File: src/rtl/debounce_defs.sv
// Shared state encodings and sizing helper for the button-input blocks.
package debounce_defs;

  localparam logic [1:0] LOW       = 2'b00;
  localparam logic [1:0] WAIT_HIGH = 2'b01;
  localparam logic [1:0] HIGH      = 2'b10;
  localparam logic [1:0] WAIT_LOW  = 2'b11;

  // Counter width: max(1, clog2(n)), so cnt reaches n-1 without wrapping.
  function automatic int cnt_width(input int n);
    int w;
    w = $clog2(n);
    if (w < 1) begin
      return 1;
    end else begin
      return w;
    end
  endfunction

endpackage

File: src/rtl/sync_2ff.sv
// Two-flop synchronizer for an asynchronous level, resets to 0.
module sync_2ff (
  input  logic clk,
  input  logic reset_n,
  input  logic d,
  output logic q
);

  logic meta_r;

  // Synchronizer chain: only q is safe to use downstream.
  always_ff @(posedge clk or negedge reset_n) begin
    if (!reset_n) begin
      meta_r <= 1'b0;
      q      <= 1'b0;
    end else begin
      meta_r <= d;
      q      <= meta_r;
    end
  end

endmodule

File: src/rtl/input_debounce.sv
// Button/switch debouncer: sync, then qualify DEBOUNCE_CYCLES stable samples.
// Define DEBOUNCE_EDGE_PULSE_EN to generate the rise/fall pulses; otherwise they tie to 0.
module input_debounce
  import debounce_defs::*;
#(
  parameter int DEBOUNCE_CYCLES = 240000,
  parameter bit INVERT          = 1'b0
) (
  input  logic clk,
  input  logic reset_n,
  input  logic btn_raw,
  output logic w,
  output logic rise,
  output logic fall
);

  localparam int               CNT_W    = cnt_width(DEBOUNCE_CYCLES);
  localparam logic [CNT_W-1:0] CNT_LAST = CNT_W'(DEBOUNCE_CYCLES - 1);
  localparam logic [CNT_W-1:0] CNT_ZERO = {CNT_W{1'b0}};
  localparam logic [CNT_W-1:0] CNT_ONE  = CNT_W'(1);

  logic             din_s;
  logic             s_s;
  logic [1:0]       state_r;
  logic [1:0]       next_state_s;
  logic [CNT_W-1:0] cnt_r;
  logic [CNT_W-1:0] cnt_next_s;
  logic             w_r;
  logic             w_next_s;

  assign din_s = INVERT ? ~btn_raw : btn_raw;

  sync_2ff u_sync (
    .clk     (clk),
    .reset_n (reset_n),
    .d       (din_s),
    .q       (s_s)
  );

  // State, qualification counter and debounced level registers.
  always_ff @(posedge clk or negedge reset_n) begin
    if (!reset_n) begin
      state_r <= LOW;
      cnt_r   <= CNT_ZERO;
      w_r     <= 1'b0;
    end else begin
      state_r <= next_state_s;
      cnt_r   <= cnt_next_s;
      w_r     <= w_next_s;
    end
  end

  // Next-state logic; any opposite sample in a WAIT state abandons qualification.
  always_comb begin
    next_state_s = state_r;
    cnt_next_s   = cnt_r;
    case (state_r)
      LOW: begin
        if (s_s) begin
          next_state_s = WAIT_HIGH;
          cnt_next_s   = CNT_ZERO;
        end else begin
          next_state_s = LOW;
        end
      end
      WAIT_HIGH: begin
        if (!s_s) begin
          next_state_s = LOW;
        end else if (cnt_r == CNT_LAST) begin
          next_state_s = HIGH;
        end else begin
          cnt_next_s = cnt_r + CNT_ONE;
        end
      end
      HIGH: begin
        if (!s_s) begin
          next_state_s = WAIT_LOW;
          cnt_next_s   = CNT_ZERO;
        end else begin
          next_state_s = HIGH;
        end
      end
      WAIT_LOW: begin
        if (s_s) begin
          next_state_s = HIGH;
        end else if (cnt_r == CNT_LAST) begin
          next_state_s = LOW;
        end else begin
          cnt_next_s = cnt_r + CNT_ONE;
        end
      end
      default: begin
        next_state_s = LOW;
        cnt_next_s   = CNT_ZERO;
      end
    endcase
  end

  // w follows the state the FSM is entering, so it is registered and glitch-free.
  always_comb begin
    w_next_s = (next_state_s == HIGH) || (next_state_s == WAIT_LOW);
  end

  assign w = w_r;

`ifdef DEBOUNCE_EDGE_PULSE_EN
  logic rise_next_s;
  logic fall_next_s;
  logic rise_r;
  logic fall_r;

  // Pulses fire only on the accepting transition out of a WAIT state.
  always_comb begin
    rise_next_s = (state_r == WAIT_HIGH) && (next_state_s == HIGH);
    fall_next_s = (state_r == WAIT_LOW)  && (next_state_s == LOW);
  end

  // Edge pulse registers, aligned with the first cycle of the new w.
  always_ff @(posedge clk or negedge reset_n) begin
    if (!reset_n) begin
      rise_r <= 1'b0;
      fall_r <= 1'b0;
    end else begin
      rise_r <= rise_next_s;
      fall_r <= fall_next_s;
    end
  end

  assign rise = rise_r;
  assign fall = fall_r;
`else
  assign rise = 1'b0;
  assign fall = 1'b0;
`endif

endmodule

File: config.mk
export PLATFORM = asap7
export DESIGN_NAME = input_debounce
export DESIGN_NICKNAME = d
export VERILOG_FILES = /design/src/rtl/debounce_defs.sv /design/src/rtl/sync_2ff.sv /design/src/rtl/input_debounce.sv
export SDC_FILE = /design/constraint.sdc
export NUM_CORES = 1
export LEC_CHECK = 0
export BUFFER_PORTS_ARGS = -buffer_cell BUFx3_ASAP7_75t_R
export CORE_MARGIN = 0.5
export CORE_UTILIZATION = 45
export CORNER = WC
export CTS_CLUSTER_DIAMETER = 8
export DETAILED_ROUTE_END_ITERATION = 10
export GPL_ROUTABILITY_DRIVEN = 1
export PLACE_DENSITY = 0.73
export SKIP_CTS_REPAIR_TIMING = 1
export SYNTH_ARGS = -nofsm -noshare
export SYNTH_HDL_FRONTEND = slang
export SYNTH_SLANG_ARGS = --single-unit
export TNS_END_PERCENT = 20
File: constraint.sdc
# times in ps, capacitances in fF
create_clock -name clk -period 530 [get_ports clk]
set_input_delay 26.5 -clock clk [delete_from_list [all_inputs] [get_ports clk]]
set_output_delay 26.5 -clock clk [all_outputs]
set_load 2 [all_outputs]
==> results of run 1 <==
==> worst paths after layout <==
kind | from | endpoint | cells past startpoint
max in group asynchronous | reset_n | cnt_r[2]$_DFFE_PN0P_ | 3
worst max register to register | cnt_r[0]$_DFFE_PN0P_ | cnt_r[16]$_DFFE_PN0P_ | 5
min in group clk | btn_raw | u_sync.meta_r$_DFF_PN0_ | 4
worst min register to register | u_sync.meta_r$_DFF_PN0_ | u_sync.q$_DFF_PN0_ | 1
worst max-delay path | cnt_r[0]$_DFFE_PN0P_ | cnt_r[16]$_DFFE_PN0P_ | 5
worst min-delay path | reset_n | cnt_r[6]$_DFFE_PN0P_ | 3
==> per-layer routing <==
metal	routed length, microns	vias up	global-route usage	share of wire
M1	-	495	-	-
M2	119	715	0.1641	0.39
M3	155	70	0.1492	0.50
M7	0	-	0	0
M5	6	0	0.02020	0.020
M4	26	9	0.01771	0.085
M6	0	0	0	0
==> worst reg2reg max path, stage delays in order, from the launching register on <==
cell	delay (ps)
DFFASRHQNx1	127
OR4x2	93
OR4x1	85
OR5x1	89
NAND2x1	21
OA211x2	41
==> placed cells by master, fill, tap and decap left out, drive strengths merged <==
cell type and instances:
AO22 1, BUF 13, AO221 2, XNOR2 1, OA31 1, OR4 7, NOR3 1, AND3 8
AOI21 2, TIELO 2, TIEHI 22, AO21 5, OAI22 3, OR2 3, OAI21 5, OR5 4
NOR2 4, OA211 4, OR3 15, INV 20, OA21 5, NAND2 8, AND2 1, DFFASRHQN 22
AND4 1, XOR2 1
==> sequential cells by signal, indices dropped and copies added (netlist names) <==
| register | cells |
|---|---|
| cnt_r | 18 |
| state_r | 2 |
| u_sync.meta_r | 1 |
| u_sync.q | 1 |
==> per-stage QoR <==
step	instance area (sq um)	total power [mW]	worst slack (ps)	util	hold slack (ps)
2_1_floorplan	19.65	0.03793	49.47	-	-1.748
3_3_place_gp	20.56	0.03941	65.93	0.5195	31.30
3_5_place_dp	20.56	0.03967	59.05	0.5195	31.26
4_1_cts	20.78	0.05482	51.72	0.5251	-56.48
5_1_grt	21.14	0.05702	42.43	0.5343	11.58
6_report	21.14	0.05490	50.90	0.5343	9.914
==> report_power, final <==
group / internal [mW] / leakage, nW / switching [mW]
Sequential: 0.0260 / 42.6 / 0.00221
Combinational: 0.00466 / 143 / 0.00644
Clock: 0.00460 / 2.83 / 0.0108
==> final cells by class <==
| type | instances | area (sq um) |
|---|---|---|
| Inverter | 20 | 0.8748 |
| Timing Repair Buffer | 10 | 0.7727 |
| Tap cell | 46 | 1.341 |
| Fill cell | 214 | 18.43 |
| Multi-Input combinational cell | 82 | 8.544 |
| Tie cell | 24 | 1.050 |
| Clock buffer | 3 | 0.2187 |
| Sequential cell | 22 | 8.340 |
==> logic make-up (layout without fill, tap and decap cells) <==
| family | Yosys count | in the layout |
|---|---|---|
| buf+inv | 27 | 33 |
| other cells | 2 | 24 |
| xor+xnor | 2 | 2 |
| simple gates | 52 | 52 |
| flops | 22 | 22 |
| compound gates | 28 | 28 |
==> results by group, run 1 <==
Routing
  – Final WL: 307 microns
  – DRC errors left: 0
  – First drt pass iteration count: 3
  – DR vias: 1,289
  – Final antenna-violating net count: 0
  – Vias per std cell: 6.227
  – Drt wl/cell: 1.483 microns
  – Drt initial violations: 20

Critical path
  – Crit-path max FO: 7
  – CP arrival: 524 ps
  – CP Launch Type: flop
  – Worst stage delay on the critical path: 127 ps
  – Setup crit end kind: flop
  – Cells along the critical path: OR4x2 > OR4x1 > OR5x1 > NAND2x1 > OA211x2
  – Critical-path top delay cell: DFFASRHQNx1
  – Req. time, crit path: 575 ps
  – CP Buf/Inv Count: 0
  – Critical path class: flop to flop
  – Top delay family on crit path: simple AND/OR/NAND/NOR gates
  – Reg2Reg Setup Slack: 51 ps

Synthesis
  – Average instance area after synthesis: 0.1405 sq um
  – Distinct cells, synth: 30
  – #FFs+latches synth: 22
  – Adder-cell share of the synthesized area: 0
  – Seq/Total Area, Yosys: 0.4462
  – Async set-reset flop share out of synthesis: 1.000
  – Synth top area cells: DFFASRHQNx1 (45%), OR3x1 (7.0%), INVx1 (4.7%)
  – Most common cell in the synthesized netlist: DFFASRHQNx1
  – Main combinational cell family by area after synthesis: simple AND/OR/NAND/NOR gates
  – Share of Yosys cell area claimed by the top area cell type: 0.4462
  – Top FF cell, synth: DFFASRHQNx1
  – Cells after synthesis: 133
  – Yosys top cell by area: DFFASRHQNx1
  – Post-synthesis compound-gate area fraction: 0.1771
  – Cell Area, Synth: 18.69 sq um
  – Simple-gate share of the synthesized area: 0.2629
  – Synth cell count leaders: DFFASRHQNx1 (22), INVx1 (20), OR3x1 (15)
  – Xor-xnor portion of the synthesized cell area: 0.01716
  – YS warnings: 1

Floorplan
  – Num rows: 23
  – Core Region: 39.57 sq um
  – Full die area: 55.41 sq um
  – Top Ports: 6
  – Starting Density: 0.4724
  – Die width: 7.444 microns
  – Die Span Y: 7.444 microns

Power and ir drop
  – Leakage: 188.3 nW
  – P per Cell Area: 2597 nW/um^2
  – VDD IR-drop max: 0.7750 mV

CTS
  – Clock-pin slew on the worst setup and hold paths: 55 ps
  – CTS root buf: BUFx2
  – Num CTS Buffers: 3
  – Clock Sinks: 22
  – CTS max path bufs: 2
  – CTS tree: done
  – H-tree Lvls: 1
  – Clk Latency, worst-skew pair: 69 ps

STA
  – Slew Viols, Final: 0
  – Final worst clock skew: 6.843 ps
  – Minimum clock period: 479.1 ps
  – Setup TNS: 0 ps
  – Unrepaired setup endpoints after global routing: false
  – Rel. slew slack: 0.5398
  – Final Hold Vio Count: 0
  – Achievable Freq: 2087 MHz
  – Fin crit share: 0.9040
  – Finish-stage setup viols: 0
  – Worst slew pin tran: 147.3 ps

Cells and area
  – Share of cells above drive strength 1: 0.2050
  – ANT cells: 0
  – Nets: 166
  – Finished Layout Cells: 207
  – Syn-to-layout area delta: 13.10%

GRT
  – First-pass GRT wire length: 509 microns
  – Largest net degree at the start of global routing: 23
  – Gr usage total: 0.07208
  – GRT overflow: 0
  – Vias in the first global route: 1,180

Place
  – Dpl hpwl: 227.7 microns
  – Gpl congestion: 0.4788
  – Post-Place Cells: 199
  – # port buffers: 3

Outcome
  – Status: completed

Min path
  – Hold WC Path Type: input port to asynchronous set/reset pin

Run
  – Max Cap Viol: 0
Note: power is estimated with default switching activity, not from simulation.
==> inputs of run 2 (changes only) <==
Settings changed: CORE_ASPECT_RATIO from default to 1.4.
==> run 2 against run 1 <==
  * Routed wire length up 2.9%
  * Sequential share of layout area shrank 0.67 points
  * Final cell count grew 5.3%
  * Critical endpoint unchanged
  * Critical path type unchanged
  * Clock skew grew 3.1 ps
  * Sequential power barely moved
  * Final area grew 1.7%
  * Utilization down 0.75 points
  * Non-clock buffer count stayed put
  * Largest power group unchanged
  * Sequential cell count is the same
==> results by group, run 2 (same netlist as run 1, synthesis figures left out) <==
Cells and area
  – Max FFs per register: 18 (unchanged)
  – Regs by FF count: cnt_r (18), state_r (2)
  – Largest Register: cnt_r
  – Syn-to-layout area delta: 15.05%
  – Nets: 166 (unchanged)
  – Commonest cells after routing, fill and taps aside: DFFASRHQNx1 (22), TIEHIx1 (22), INVx1 (20), OR3x1 (15), BUFx2 (10)
  – Share of cells above drive strength 1: 0.2099 (+0.004908)
  – ANT cells: 0 (unchanged)

Routing
  – DRC errors left: 0 (unchanged)
  – M4 wire length: 13 microns (-50%)
  – Final antenna-violating net count: 0 (unchanged)
  – Vias per std cell: 5.995 (-3.7%)
  – DR vias: 1,307 (+1.4%)
  – Drt initial violations: 24 (+20%)
  – First drt pass iteration count: 4 (+1)
  – Final WL: 316 microns (+2.9%)
  – WL M3: 182 microns (+17%)
  – M2 wire length: 112 microns (-5.9%)
  – Drt wl/cell: 1.450 microns (-2.3%)

GRT
  – Largest net degree at the start of global routing: 23 (unchanged)
  – Gr usage total: 0.07582 (+0.003740)
  – GRT overflow: 0 (unchanged)
  – Vias in the first global route: 1,253 (+6.2%)
  – First-pass GRT wire length: 538 microns (+5.7%)

STA
  – Fin crit share: 0.9145 (+0.01056)
  – Setup TNS: 0 ps (unchanged)
  – Rel. slew slack: 0.5261 (-0.01366)
  – Hold WS: 6.205 ps (-3.708 ps)
  – Slew Viols, Final: 0 (unchanged)
  – Unrepaired setup endpoints after global routing: false
  – Worst slew pin tran: 151.7 ps (+4.372 ps)
  – Final worst clock skew: 9.935 ps (+3.092 ps)
  – Final worst slack: 45.30 ps (-5.594 ps)
  – Minimum clock period: 484.7 ps (+5.594 ps)
  – Achievable Freq: 2063 MHz (-1.2%)
  – Finish-stage setup viols: 0 (unchanged)
  – Final Hold Vio Count: 0 (unchanged)

CTS
  – Num CTS Buffers: 3 (unchanged)
  – CTS max path bufs: 2 (unchanged)
  – H-tree Lvls: 1 (unchanged)
  – CTS tree: done
  – CTS root buf: BUFx2
  – Clock-pin slew on the worst setup and hold paths: 64 ps (+9 ps)
  – Clock Sinks: 22 (unchanged)
  – Clk Latency, worst-skew pair: 74 ps (+5 ps)

Power and ir drop
  – Design Power: 0.05676 mW (+3.4%)
  – P per Cell Area: 2639 nW/um^2 (+1.6%)
  – Leakage: 189.4 nW (+0.56%)
  – VDD IR-drop max: 1.454 mV (+88%)

Place
  – # port buffers: 3 (unchanged)
  – Gpl congestion: 0.4819 (+0.65%)
  – Worst slack, placed: 54.58 ps (-4.469 ps)
  – Dpl hpwl: 233.3 microns (+2.5%)

Floorplan
  – Full die area: 55.59 sq um (+0.32%)
  – Core Region: 40.82 sq um (+3.2%)
  – Num rows: 28 (+22%)
  – Top Ports: 6 (unchanged)
  – Die width: 6.446 microns (-13%)
  – Starting Density: 0.4579 (-0.01451)
  – Die Span Y: 8.624 microns (+16%)

Critical path
  – CP Launch Point: cnt_r[0]$_DFFE_PN0P_
  – Setup crit end kind: flop
  – CP arrival: 533 ps (+9 ps)
  – Reg2Reg Setup Slack: 45 ps (-6 ps)
  – CP Launch Type: flop
  – Req. time, crit path: 578 ps (+4 ps)
  – Crit-path max FO: 7 (unchanged)
  – Reg2reg start: cnt_r[0]$_DFFE_PN0P_
  – Critical path class: flop to flop

Run
  – Max Cap Viol: 0 (unchanged)

Outcome
  – Status: completed

Min path
  – Hold WC Path Type: input port to asynchronous set/reset pin
[run 2: changes by cell type in the layout (fill, tap and decap cells not counted), sizes merged]
| cell | before | now |
|---|---|---|
| INV | 20 | 21 |
[run 2: per-stage QoR]
step                      utilization  cells  cell area, sq um
after floorplan                     -    155             19.65
after global placement         0.5107    209             20.85
after detailed placement       0.5107    209             20.85
after CTS                      0.5179    213             21.14
after global routing           0.5268    218             21.51
final                          0.5268    218             21.51
[run 2: cell type report]
type	instances	area, sq um
Fill cell	211	19.32
Multi-Input combinational cell	82	8.544
Sequential cell	22	8.340
Tap cell	56	1.633
Tie cell	24	1.050
Inverter	20	0.8748
Timing Repair Buffer	10	0.7727
Clock buffer	3	0.2187
Clock inverter	1	0.07290
[run 2: path summary, 6_finish.rpt]
check / endpoint / cells past startpoint
hold / removal: cnt_r[6]$_DFFE_PN0P_ / 3
hold reg to reg: u_sync.q$_DFF_PN0_ / 1
setup reg to reg: cnt_r[16]$_DFFE_PN0P_ / 5
min in group clk: u_sync.meta_r$_DFF_PN0_ / 4
setup / recovery: cnt_r[16]$_DFFE_PN0P_ / 5
max in group asynchronous: state_r[0]$_DFF_PN0_ / 3
[run 2: critical path: stages (launching register included)]
cell and delay (ps):
DFFASRHQNx1 129, OR4x2 95, OR4x1 84, OR5x1 89
NAND2x1 22, OA211x2 43
[run 2: routing by layer]
| layer | up-vias | track usage | share of wire |
|---|---|---|---|
| M1 | 496 | - | - |
| M2 | 744 | 0.1560 | 0.35 |
| M3 | 58 | 0.1675 | 0.58 |
| M4 | 9 | 0.01209 | 0.041 |
| M5 | 0 | 0.03048 | 0.025 |
| M6 | 0 | 0 | 0 |
| M7 | - | 0 | 0 |
[run 2: report_power, final]
part           leakage [nW]  switching (mW)  total, mW  internal [mW]
combinational           143         0.00642     0.0112        0.00466
clock                  3.89          0.0120     0.0173        0.00525
sequential             42.6         0.00218     0.0283         0.0260
==> inputs of run 3 (changes only) <==
Settings changed: CORE_UTILIZATION 45 to 39, PLACE_DENSITY 0.73 to 0.67.
==> run 3 against run 2 <==
  * Routed wire length rose by 5.4%
  * Largest cell class unchanged
  * Clock skew is 2.9 ps lower
  * Register-to-register slack improved by 5 ps
  * Largest power group unchanged
  * Clock-buffer cell count unchanged
  * Clock power fell by 9%
  * First-iteration DRC count is 38% lower
  * Global-route usage is 0.78 points lower
  * Total power fell by 2.3%
==> results by group, run 3 (same netlist as run 1, synthesis figures left out) <==
Critical path
  – Worst stage delay on the critical path: 129 ps (about the same)
  – Critical path class: flop to flop
  – Cells along the critical path: OR4x2 > OR4x1 > OR5x1 > NAND2x1 > OA211x2
  – CP Launch Type: flop
  – Setup crit end kind: flop
  – Critical-path top delay cell: DFFASRHQNx1
  – Crit-path max FO: 7 (unchanged)
  – CP arrival: 531 ps (-2 ps)
  – Req. time, crit path: 582 ps (+3 ps)

Cells and area
  – Largest Register: cnt_r
  – Commonest cells after routing, fill and taps aside: DFFASRHQNx1 (22), TIEHIx1 (22), INVx1 (20), OR3x1 (15), BUFx2 (10)
  – Regs by FF count: cnt_r (18), state_r (2)
  – Max FFs per register: 18 (unchanged)
  – Nets: 166 (unchanged)
  – Syn-to-layout area delta: 15.29%
  – ANT cells: 0 (unchanged)
  – Share of cells above drive strength 1: 0.2050 (-0.004908)

Floorplan
  – Die Span Y: 9.190 microns (+6.6%)
  – Top Ports: 6 (unchanged)
  – Num rows: 30 (+7.1%)
  – Core Region: 46.80 sq um (+15%)
  – Starting Density: 0.3994 (-0.05848)
  – Die width: 6.850 microns (+6.3%)
  – Full die area: 62.95 sq um (+13%)

Run
  – Max Cap Viol: 0 (unchanged)

STA
  – Setup TNS: 0 ps (unchanged)
  – Rel. slew slack: 0.5292 (+0.003157)
  – Achievable Freq: 2086 MHz (+1.1%)
  – Finish-stage setup viols: 0 (unchanged)
  – Final Hold Vio Count: 0 (unchanged)
  – Slew Viols, Final: 0 (unchanged)
  – Unrepaired setup endpoints after global routing: false
  – Fin crit share: 0.9046 (-0.009878)
  – Worst slew pin tran: 150.6 ps (-1.010 ps)
  – Minimum clock period: 479.5 ps (-5.235 ps)
  – Final worst clock skew: 6.989 ps (-2.946 ps)

CTS
  – Clk Latency, worst-skew pair: 70 ps (-4 ps)
  – CTS max path bufs: 2 (unchanged)
  – Clock-pin slew on the worst setup and hold paths: 56 ps (-7 ps)
  – Num CTS Buffers: 3 (unchanged)
  – Clock Sinks: 22 (unchanged)
  – CTS root buf: BUFx2
  – CTS tree: done
  – H-tree Lvls: 1 (unchanged)

Min path
  – Hold WC Path Type: input port to asynchronous set/reset pin

Routing
  – DR vias: 1,285 (-1.7%)
  – Vias per std cell: 5.814 (-3.0%)
  – Drt initial violations: 15 (-38%)
  – Final WL: 333 microns (+5.4%)
  – Drt wl/cell: 1.507 microns (+3.9%)
  – Final antenna-violating net count: 0 (unchanged)
  – DRC errors left: 0 (unchanged)
  – First drt pass iteration count: 2 (-2)

Power and ir drop
  – P per Cell Area: 2573 nW/um^2 (-2.5%)
  – VDD IR-drop max: 1.441 mV (-0.91%)
  – Design Power: 0.05545 mW (-2.3%)
  – Leakage: 188.3 nW (-0.56%)

GRT
  – Largest net degree at the start of global routing: 23 (unchanged)
  – Vias in the first global route: 1,223 (-2.4%)
  – GRT overflow: 0 (unchanged)
  – Gr usage total: 0.06806 (-0.007763)
  – First-pass GRT wire length: 549 microns (+2.0%)

Place
  – Dpl hpwl: 250 microns (+7.2%)
  – Gpl congestion: 0.4808 (-0.23%)
  – # port buffers: 3 (unchanged)

Outcome
  – Status: completed
[run 3: changes by cell type in the layout (fill, tap and decap cells not counted)]
| cell | delta |
|---|---|
| INVx3 | -1 |
[run 3: path summary, 6_finish.rpt]
check | start | end | slack [ps] | cells past startpoint
min reg2reg | u_sync.meta_r$_DFF_PN0_ | u_sync.q$_DFF_PN0_ | 66 | 1
max in group asynchronous | reset_n | cnt_r[14]$_DFFE_PN0P_ | 477 | 3
min | reset_n | cnt_r[7]$_DFFE_PN0P_ | 13 | 3
max | cnt_r[0]$_DFFE_PN0P_ | cnt_r[16]$_DFFE_PN0P_ | 51 | 5
max reg2reg | cnt_r[0]$_DFFE_PN0P_ | cnt_r[16]$_DFFE_PN0P_ | 51 | 5
min in group clk | btn_raw | u_sync.meta_r$_DFF_PN0_ | 24 | 4
[run 3: stage by stage]
step	utilization	instances	instance area, sq um	worst slack [ps]	hold slack [ps]
after global routing	0.4604	221	21.55	40.24	13.33
final	0.4604	221	21.55	50.54	12.57
after CTS	0.4526	216	21.18	54.74	-56.65
after floorplan	-	155	19.65	49.47	-1.748
after global placement	0.4480	213	20.97	65.89	31.18
after detailed placement	0.4480	213	20.97	56.48	31.53
[run 3: area by class of cell]
class                      instances  area [sq um]
fill                             255         25.25
multi-input combinational         82         8.544
sequential                        22         8.340
tap                               60         1.750
tie                               24         1.050
inverter                          20        0.8748
timing repair buffer              10        0.7727
clock buffer                       3        0.2187
[run 3: where the power goes]
| part | switching (mW) | internal [mW] | leakage, nW | total [mW] |
|---|---|---|---|---|
| clock network | 0.0111 | 0.00460 | 2.83 | 0.0157 |
| registers | 0.00224 | 0.0260 | 42.6 | 0.0283 |
| logic | 0.00657 | 0.00467 | 143 | 0.0114 |
| total | 0.0200 | 0.0353 | 188 | 0.0554 |
[run 3: per-layer routing]
layer	up-vias	part of all wire	wire length, microns	track usage
M1	495	-	-	-
M2	737	0.35	115	0.1389
M3	42	0.58	193	0.1555
M4	11	0.045	15	0.01242
M5	0	0.024	8	0.01999
M6	0	0	0	0
M7	-	0	0	0
[run 3: critical path, delay by kind of cell, from the launching register on]
family           cells  cell delay, ps
AO/OA/AOI/OAI        1              42
flip-flops           1             129
AND/OR/NAND/NOR      4             288
